<file path="src/rtl/dir_button_event_ctrl.sv">
// rtl/dir_button_event_ctrl.sv - direction button conditioning and press-event queue.
// Synchronize, debounce and edge-detect four buttons, then queue presses in fixed priority.
module dir_button_event_ctrl #(
  parameter int DEBOUNCE_CYCLES = 20,
  parameter int FIFO_DEPTH      = 4
) (
  input  logic                        clk,
  input  logic                        rst,
  input  logic                        up,
  input  logic                        down,
  input  logic                        right,
  input  logic                        left,
  output logic                        evt_valid,
  input  logic                        evt_ready,
  output logic [1:0]                  evt_dir,
  output logic [3:0]                  btn_level,
  output logic [$clog2(FIFO_DEPTH):0] fifo_count,
  output logic                        overflow
);

  localparam int CW = $clog2(DEBOUNCE_CYCLES);
  localparam int AW = $clog2(FIFO_DEPTH);
  localparam logic [CW-1:0] CNT_MAX = CW'(DEBOUNCE_CYCLES - 1);

  logic [3:0]    raw;
  logic [3:0]    sync1;
  logic [3:0]    sync;
  logic [CW-1:0] cnt [4];
  logic [3:0]    flip;
  logic [3:0]    press;
  logic [3:0]    pend;
  logic [3:0]    grant;
  logic [1:0]    push_dir;
  logic          push;
  logic          pop;
  logic [1:0]    mem [FIFO_DEPTH];
  logic [AW-1:0] rd_ptr;
  logic [AW-1:0] wr_ptr;

  // Bit index equals the direction code.
  assign raw = {left, right, down, up};

  always_ff @(posedge clk or posedge rst) begin
    if (rst) begin
      sync1 <= '0;
      sync  <= '0;
    end else begin
      sync1 <= raw;
      sync  <= sync1;
    end
  end

  always_comb begin
    for (int i = 0; i < 4; i++) begin
      flip[i] = (sync[i] != btn_level[i]) && (cnt[i] == CNT_MAX);
    end
  end

  assign press = flip & sync;

  always_ff @(posedge clk or posedge rst) begin
    if (rst) begin
      btn_level <= '0;
      for (int i = 0; i < 4; i++) cnt[i] <= '0;
    end else begin
      for (int i = 0; i < 4; i++) begin
        if (sync[i] == btn_level[i]) begin
          cnt[i] <= '0;
        end else if (cnt[i] == CNT_MAX) begin
          btn_level[i] <= sync[i];
          cnt[i]       <= '0;
        end else begin
          cnt[i] <= cnt[i] + 1'b1;
        end
      end
    end
  end

  // Push decision uses the count at cycle start, so a same-cycle pop never frees a slot.
  assign push  = (pend != 4'd0) && (fifo_count < (AW+1)'(FIFO_DEPTH));
  assign grant = push ? (pend & (~pend + 4'd1)) : 4'd0;
  assign pop   = evt_valid && evt_ready;

  always_comb begin
    push_dir = 2'd0;
    for (int i = 3; i >= 0; i--) begin
      if (pend[i]) push_dir = 2'(i);
    end
  end

  // A press landing on an already pending bit is merged, even if that bit is being granted.
  always_ff @(posedge clk or posedge rst) begin
    if (rst) begin
      pend     <= '0;
      overflow <= 1'b0;
    end else begin
      pend <= (pend & ~grant) | (press & ~pend);
      if ((press & pend) != 4'd0) overflow <= 1'b1;
    end
  end

  always_ff @(posedge clk or posedge rst) begin
    if (rst) begin
      rd_ptr     <= '0;
      wr_ptr     <= '0;
      fifo_count <= '0;
      for (int i = 0; i < FIFO_DEPTH; i++) mem[i] <= 2'd0;
    end else begin
      if (push) begin
        mem[wr_ptr] <= push_dir;
        wr_ptr      <= wr_ptr + 1'b1;
      end
      if (pop) rd_ptr <= rd_ptr + 1'b1;
      case ({push, pop})
        2'b10:   fifo_count <= fifo_count + 1'b1;
        2'b01:   fifo_count <= fifo_count - 1'b1;
        default: fifo_count <= fifo_count;
      endcase
    end
  end

  assign evt_valid = (fifo_count != '0);
  assign evt_dir   = mem[rd_ptr];

endmodule

</file>
<file path="config.mk">
export PLATFORM = ihp-sg13g2
export DESIGN_NAME = dir_button_event_ctrl
export DESIGN_NICKNAME = d
export VERILOG_FILES = /design/src/rtl/dir_button_event_ctrl.sv
export SDC_FILE = /design/constraint.sdc
export NUM_CORES = 1
export LEC_CHECK = 0
export ABC_AREA = 0
export BUFFER_PORTS_ARGS = -buffer_cell sg13g2_buf_4
export CORE_ASPECT_RATIO = 1.4
export CORE_MARGIN = 20
export CORE_UTILIZATION = 62
export DETAILED_ROUTE_END_ITERATION = 12
export HOLD_SLACK_MARGIN = 0.12
export PLACE_DENSITY = 0.84
export SETUP_SLACK_MARGIN = 0.4
export SYNTH_ARGS = -nofsm -noshare
export SYNTH_HDL_FRONTEND = slang
export SYNTH_SLANG_ARGS = --single-unit
</file>
<file path="constraint.sdc">
create_clock -name clk -period 2.2 [get_ports clk]
set_input_delay 0.11 -clock clk [delete_from_list [all_inputs] [get_ports clk]]
set_output_delay 0.11 -clock clk [all_outputs]
set_load 0.02 [all_outputs]
</file>
<file path="ihp-sg13g2_excerpts/config.mk">
# From ihp-sg13g2/config.mk (excerpt)
# The design's config.mk overrides what is set with ?=.
export DONT_USE_CELLS += \
sg13g2_lgcp_1 \
sg13g2_sighold \
sg13g2_slgcp_1 \
sg13g2_dfrbp_2
export IO_PLACER_V ?= Metal2
export IO_PLACER_H ?= Metal3
export CORE_MARGIN ?= 17.5
export PLACE_DENSITY ?= 0.65
export MIN_ROUTING_LAYER    ?= Metal2
export MAX_ROUTING_LAYER    ?= Metal5
</file>
<file path="ihp-sg13g2_excerpts/tech.lef">
# From ihp-sg13g2/lef/sg13g2_tech.lef (excerpt)
LAYER Metal2
  TYPE ROUTING ;
  DIRECTION VERTICAL ;
  PITCH 0.48 ;
  WIDTH 0.20 ;
END Metal2
LAYER Metal3
  TYPE ROUTING ;
  DIRECTION HORIZONTAL ;
  PITCH 0.42 ;
  WIDTH 0.20 ;
END Metal3
LAYER Metal4
  TYPE ROUTING ;
  DIRECTION VERTICAL ;
  PITCH 0.48 ;
  WIDTH 0.20 ;
END Metal4
LAYER Metal5
  TYPE ROUTING ;
  DIRECTION HORIZONTAL ;
  PITCH 0.42 ;
  WIDTH 0.20 ;
END Metal5
# From ihp-sg13g2/lef/sg13g2_stdcell.lef (excerpt)
SITE CoreSite
  CLASS CORE ;
  SIZE 0.48 BY 3.78 ;
END CoreSite
</file>
<file path="ihp-sg13g2_excerpts/setRC.tcl">
# From ihp-sg13g2/setRC.tcl (excerpt)
# kohm/um and pF/um, for estimates until the routed wires are extracted.
set_layer_rc -layer Metal2 -resistance 2.53519E-03 -capacitance 1.69121E-04
set_layer_rc -layer Metal3 -resistance 1.54329E-03 -capacitance 1.82832E-04
set_layer_rc -layer Metal4 -resistance 6.31424E-04 -capacitance 1.66454E-04
set_layer_rc -layer Metal5 -resistance 6.84051E-04 -capacitance 8.57431E-05
set_wire_rc -signal -resistance 2.07259E-03 -capacitance 1.73072E-04
set_wire_rc -clock -resistance 2.48603E-03 -capacitance 1.44812E-04
</file>
<file path="ihp-sg13g2_excerpts/cells.lib">
/* Parts of the Liberty data used for synthesis and timing (excerpt, values as in the source). It
   holds, for a selection of cell families, the type with the most total area after synthesis. Some
   cells of the worst setup path after synthesis are included. Some of that path's arcs have their
   delay table, with only the index points near the path's slews and loads. Of an arc's conditions,
   only those that set its delay on the path are kept. Everything else is left out. */
/* ihp-sg13g2/lib/sg13g2_stdcell_typ_1p20V_25C.lib */
library (sg13g2_stdcell_typ_1p20V_25C) {
  delay_model : table_lookup;
  capacitive_load_unit (1,pf);
  leakage_power_unit : "1pW";
  time_unit : "1ns";
  voltage_unit : "1V";
  input_threshold_pct_fall : 50;
  input_threshold_pct_rise : 50;
  nom_temperature : 25;
  nom_voltage : 1.2;
  output_threshold_pct_fall : 50;
  output_threshold_pct_rise : 50;
  slew_lower_threshold_pct_fall : 20;
  slew_lower_threshold_pct_rise : 20;
  slew_upper_threshold_pct_fall : 80;
  slew_upper_threshold_pct_rise : 80;
  operating_conditions (sg13g2_stdcell_typ_1p20V_25C) {
    process : 1;
    temperature : 25;
    voltage : 1.2;
  }
  lu_table_template (TIMING_DELAY_7x7ds1) {
    variable_1 : input_net_transition;
    variable_2 : total_output_net_capacitance;
  }
  cell (sg13g2_buf_1) {
    area : 7.2576;
    pin (X) {
      direction : "output";
      function : "A";
      max_capacitance : 0.3;
      timing () {
        related_pin : "A";
        timing_sense : positive_unate;
        timing_type : combinational;
        cell_fall (TIMING_DELAY_7x7ds1) {
          index_1 ("0.0186, 0.0966, 0.174");
          index_2 ("0.001, 0.0234, 0.039, 0.0648");
          values ( \
            "0.0526983, 0.107891, 0.142774, 0.200168", \
            "0.0854813, 0.142136, 0.177085, 0.234525", \
            "0.105421, 0.163464, 0.198522, 0.256115" \
          );
        }
      }
    }
    pin (A) {
      direction : "input";
      capacitance : 0.00226339;
    }
  }
  cell (sg13g2_dfrbpq_1) {
    area : 48.9888;
    cell_leakage_power : 510.516;
    pin (Q) {
      direction : "output";
      function : "IQ";
      max_capacitance : 0.3;
      timing () {
        related_pin : "CLK";
        timing_sense : non_unate;
        timing_type : rising_edge;
        cell_fall (TIMING_DELAY_7x7ds1) {
          index_1 ("0.0186, 0.0966");
          index_2 ("0.0234, 0.039, 0.0648");
          values ( \
            "0.209118, 0.243731, 0.300859", \
            "0.246853, 0.281603, 0.338701" \
          );
        }
      }
    }
    pin (CLK) {
      direction : "input";
      capacitance : 0.00276968;
    }
    pin (D) {
      direction : "input";
      capacitance : 0.00141962;
    }
    pin (RESET_B) {
      direction : "input";
      capacitance : 0.00508666;
    }
    ff (IQ,IQN) {
      clear : "RESET_B'";
      clocked_on : "CLK";
      next_state : "D";
    }
  }
  cell (sg13g2_mux2_1) {
    area : 18.144;
    cell_leakage_power : 246.339;
    pin (X) {
      direction : "output";
      function : "(!S*A0)+(S*A1)";
      max_capacitance : 0.3;
      timing () {
        related_pin : "S";
        timing_sense : negative_unate;
        timing_type : combinational;
        when : "(A0 * !A1)";
        cell_fall (TIMING_DELAY_7x7ds1) {
          index_1 ("0.0966, 0.174, 0.3294");
          index_2 ("0.001, 0.0234, 0.039");
          values ( \
            "0.171992, 0.237997, 0.274246", \
            "0.193266, 0.259153, 0.295551", \
            "0.223782, 0.289763, 0.326061" \
          );
        }
      }
    }
    pin (A0) {
      direction : "input";
      capacitance : 0.00278055;
    }
    pin (A1) {
      direction : "input";
      capacitance : 0.00288461;
    }
    pin (S) {
      direction : "input";
      capacitance : 0.00505031;
    }
  }
  cell (sg13g2_nor2_1) {
    area : 7.2576;
    cell_leakage_power : 82.9235;
    pin (Y) {
      direction : "output";
      function : "!(A+B)";
      max_capacitance : 0.3;
    }
    pin (A) {
      direction : "input";
      capacitance : 0.00304068;
    }
    pin (B) {
      direction : "input";
      capacitance : 0.00291906;
    }
  }
  cell (sg13g2_nor4_1) {
    area : 10.8864;
    pin (Y) {
      direction : "output";
      function : "!(A+B+C+D)";
      max_capacitance : 0.3;
      timing () {
        related_pin : "B";
        timing_sense : negative_unate;
        timing_type : combinational;
        cell_rise (TIMING_DELAY_7x7ds1) {
          index_1 ("0.0186, 0.0966, 0.174");
          index_2 ("0.001, 0.0234, 0.039");
          values ( \
            "0.110973, 0.377816, 0.561058", \
            "0.136035, 0.404107, 0.587948", \
            "0.152795, 0.425111, 0.609337" \
          );
        }
      }
    }
    pin (A) {
      direction : "input";
      capacitance : 0.00298675;
    }
    pin (B) {
      direction : "input";
      capacitance : 0.003003;
    }
    pin (C) {
      direction : "input";
      capacitance : 0.00297233;
    }
    pin (D) {
      direction : "input";
      capacitance : 0.00283259;
    }
  }
  cell (sg13g2_o21ai_1) {
    area : 9.072;
    cell_leakage_power : 126.64;
    pin (Y) {
      direction : "output";
      function : "!((A1+A2)*B1)";
      max_capacitance : 0.3;
    }
    pin (A1) {
      direction : "input";
      capacitance : 0.00337155;
    }
    pin (A2) {
      direction : "input";
      capacitance : 0.0033406;
    }
    pin (B1) {
      direction : "input";
      capacitance : 0.00320963;
    }
  }
  cell (sg13g2_xnor2_1) {
    area : 14.5152;
    cell_leakage_power : 194.767;
    pin (Y) {
      direction : "output";
      function : "!(A^B)";
      max_capacitance : 0.3;
    }
    pin (A) {
      direction : "input";
      capacitance : 0.00562179;
    }
    pin (B) {
      direction : "input";
      capacitance : 0.00508831;
    }
  }
}
</file>
==> The excerpt's cells in the synthesized netlist <==
{ "synth_cells_by_type": {"columns": ["lib_cell", "n", "area_um2"], "rows": [
  ["dfrbpq_1", 52, 2547.4],
  ["mux2_1", 10, 181.4],
  ["xnor2_1", 12, 174.2],
  ["o21ai_1", 18, 163.3],
  ["nor2_1", 18, 130.6],
  ["nor4_1", 4, 43.5],
  ["buf_1", 1, 7.3],
  ["other types (16)", 86, 865.5],
  ["total", 201, 4113.2]
]} }

==> Slew, load and delay along the worst setup path after synthesis <==
Ideal clock, no wire load.
{ "synth_launch": {"path_type": "register to register", "launch_clk_at_ns": 0.0000} }
{ "synth_path_arcs": {"columns": ["lib_cell", "pins", "edges", "input_transition_ns", "output_load_pF", "arc_delay_ns"], "rows": [
  ["dfrbpq_1", "CLK->Q", "rise->fall", 0.0000, 0.0334, 0.2223],
  ["buf_1", "A->X", "fall->fall", 0.1084, 0.0294, 0.1587],
  ["nor4_1", "B->Y", "fall->rise", 0.0982, 0.0102, 0.2464],
  ["mux2_1", "S->X", "rise->fall", 0.2320, 0.0014, 0.2059]
]} }
{ "synth_capture": {"arrival_ns": 0.8334, "required_ns": 2.0780, "path_slack_ns": 1.2446} }

==> metrics <==
CTS tree built; Final period util 0.503; number of port buffers 17; nets@finish 248; MaxCap Viol Count 0; Clk Latency, worst-skew pair between 0.2 and 0.25 ns; Pwr Total approximately 1.8 mW; Max H-tree Level 3; Root Buffer buf_4; register share of total power 0.743; Switch Pwr roughly 0.27 mW; Tapcell Cnt 0; Static Leak ~130 nW; most instantiated cells after synthesis dfrbpq_1 (52), nor2_1 (18), o21ai_1 (18); Critical Path Source Type flip-flop; I/O Pins 18; clock skew roughly 0.0062 ns; Gate power share 0.066; vias in the first global route ~1600; top_reg_cell synth dfrbpq_1; DR pass1 iterations 4; Slew @ Worst Pin roughly 0.34 ns; DRT iter0 DRCs 67; Worst EP required 2.31 ns; area grow syn2layout 12.9%; vias per cell between 6 and 7; largest net degree at the start of global routing 9; CTS buffer count 9; # resized after CTS 0; share of cells above drive strength 1 0.123; Pint roughly 1.6 mW; global placer's final weighted congestion about 0.5; synth top area cells dfrbpq_1 (62%), mux2_1 (4.4%), xnor2_1 (4.2%); class of the worst hold path flip-flop to flip-flop; die width roughly 110 um; # diodes 0; Crit path arrival time about 1.2 ns; slew margin rel. 0.865; Crit. End Element flip-flop; clock network power share 0.191; largest area contributor in the netlist dfrbpq_1; Setup WS pre-CTS around 1.1 ns; most common cell in the synthesized netlist dfrbpq_1; Netlist cell types 23; dpl cells about 230; max-slew violations 0; Fillers roughly 260; syn avg cell area between 20 and 25 sq um; Pwr Density 395 nW/um^2; top cell type's share of synthesized area 0.619; clk slew on worst S/H paths approximately 0.050 ns; core area roughly 6200 sq um; TNS Setup 0 ns; outcome finished, final reports clean; Fin. Hold Viols 0; Synth Cell Area a little over 4000 sq um; final worst path period need about 1.1 ns; DP HPWL between 4 and 5 mm; fmax between 900 and 1000 MHz; Yosys warnings 1; RSZ-0062 raised after global routing false; overflow left after global routing 0; first-pass GRT wire length ~9.5 mm; DRC viols 0; Seq cells post-synth between 50 and 60; worst vdd ir between 1500 and 2000 uV; Final WS setup 1.09 ns; DR vias between 1500 and 2000; die area between 10000 and 15000 sq um; max-fanout violation count 0; Seq/Total Area, Yosys 0.619; Mapped Cells 201; DR WL/cell between 20 and 25 um; Die H between 100 and 150 um; CP Max Fanout 8; row count 24; Clock Sinks 52; sw frac 0.148; final WL 5.80 mm; crit path kind flip-flop to flip-flop; initial antenna violation count 0; Setup Buffers After CTS 0; antenna-violating nets left 0; CTS Buffer Depth 2; Tot GR Track Use 0.0582; final std cells w/o fill around 240; Initial Util 0.661; Setup violations, final 0; hold_ws 0.199 ns; Post-Syn Nets between 200 and 250
cells by family after synthesis:
family | count (synthesis) | share of synthesized area
mux | 12 | 0.0626
buf+inv | 9 | 0.0124
compound gates | 28 | 0.0618
flops | 52 | 0.619
simple gates | 80 | 0.173
xor+xnor | 20 | 0.0706
final timing paths:
kind / startpoint / endpoint / cells after the start / slack, ns
hold reg to reg: sync1[2] / sync[2] / 0 / 0.20
max in group asynchronous: rst / cnt[4] / 4 / 1.42
hold / removal: sync1[2] / sync[2] / 0 / 0.20
min in group asynchronous: rst / fifo_count[0] / 2 / 0.25
setup / recovery: pend[0] / mem[5] / 4 / 1.09
setup reg to reg: pend[0] / mem[5] / 4 / 1.09
routing by layer:
layer	track usage	vias to the layer above	wire [um]
Metal1	-	823	-
Metal2	0.170	723	3400
Metal3	0.0779	21	2290
Metal4	0	0	112
Metal5	0	-	0
what timing repair did:
action                                  4_1_cts  5_1_grt
endpoints found under the hold margin         6        0
hold buffers                                  5        0
endpoints found under the setup margin        0        0
worst max-delay path, stage by stage, from the launching register on:
cell and delay, ns:
dfrbpq_1 0.25, nor4_2 0.31, nor2_2 0.15, and3_2 0.15, mux2_1 0.13
layout make-up:
type / count / area, sq um / share of cell area
inverter: 8 / 43.5 / 0.00938
clock buffer: 9 / 131 / 0.0281
sequential: 52 / 2550 / 0.548
timing repair buffer: 30 / 386 / 0.0832
clock inverter: 4 / 21.8 / 0.00469
multi-input combinational: 140 / 1520 / 0.326
power by group through the flow:
stage	sequential, mW	clock (mW)	combinational [mW]
4_1_cts	1.36	0.358	0.122
3_3_place_gp	1.38	0	0.113
2_1_floorplan	1.37	0	0.0853
6_report	1.36	0.351	0.121
3_5_place_dp	1.38	0	0.116
5_1_grt	1.37	0.389	0.129
placed cells by master (no fill, tap or decap), types with 3 or more instances in the layout:
| cell | synthesis | routed |
|---|---|---|
| a21oi_1 | 10 | 10 |
| buf_1 | 1 | 8 |
| buf_4 | 0 | 26 |
| dfrbpq_1 | 52 | 52 |
| dlygate4sd3_1 | 0 | 5 |
| inv_1 | 8 | 12 |
| mux2_1 | 10 | 10 |
| nand2_1 | 11 | 11 |
| nand2b_1 | 8 | 8 |
| nand3_1 | 10 | 10 |
| nand4_1 | 3 | 3 |
| nor2_1 | 18 | 18 |
| nor2b_1 | 8 | 8 |
| nor3_1 | 12 | 12 |
| nor4_1 | 4 | 4 |
| o21ai_1 | 18 | 18 |
| xnor2_1 | 12 | 12 |
| xor2_1 | 8 | 8 |
through the flow:
step / util / area, sq um
after detailed placement: 0.708 / 4410
after global routing: 0.746 / 4640
after CTS: 0.746 / 4640
final: 0.746 / 4640
after floorplan: - / 4110
after global placement: 0.708 / 4410
state kept, by name, indices dropped and copies added, names as in the netlist, 3 cells and up:
register    cells
btn_level       4
cnt            20
fifo_count      3
mem             8
pend            4
sync            4
sync1           4
(Power assumes the default switching activity.)
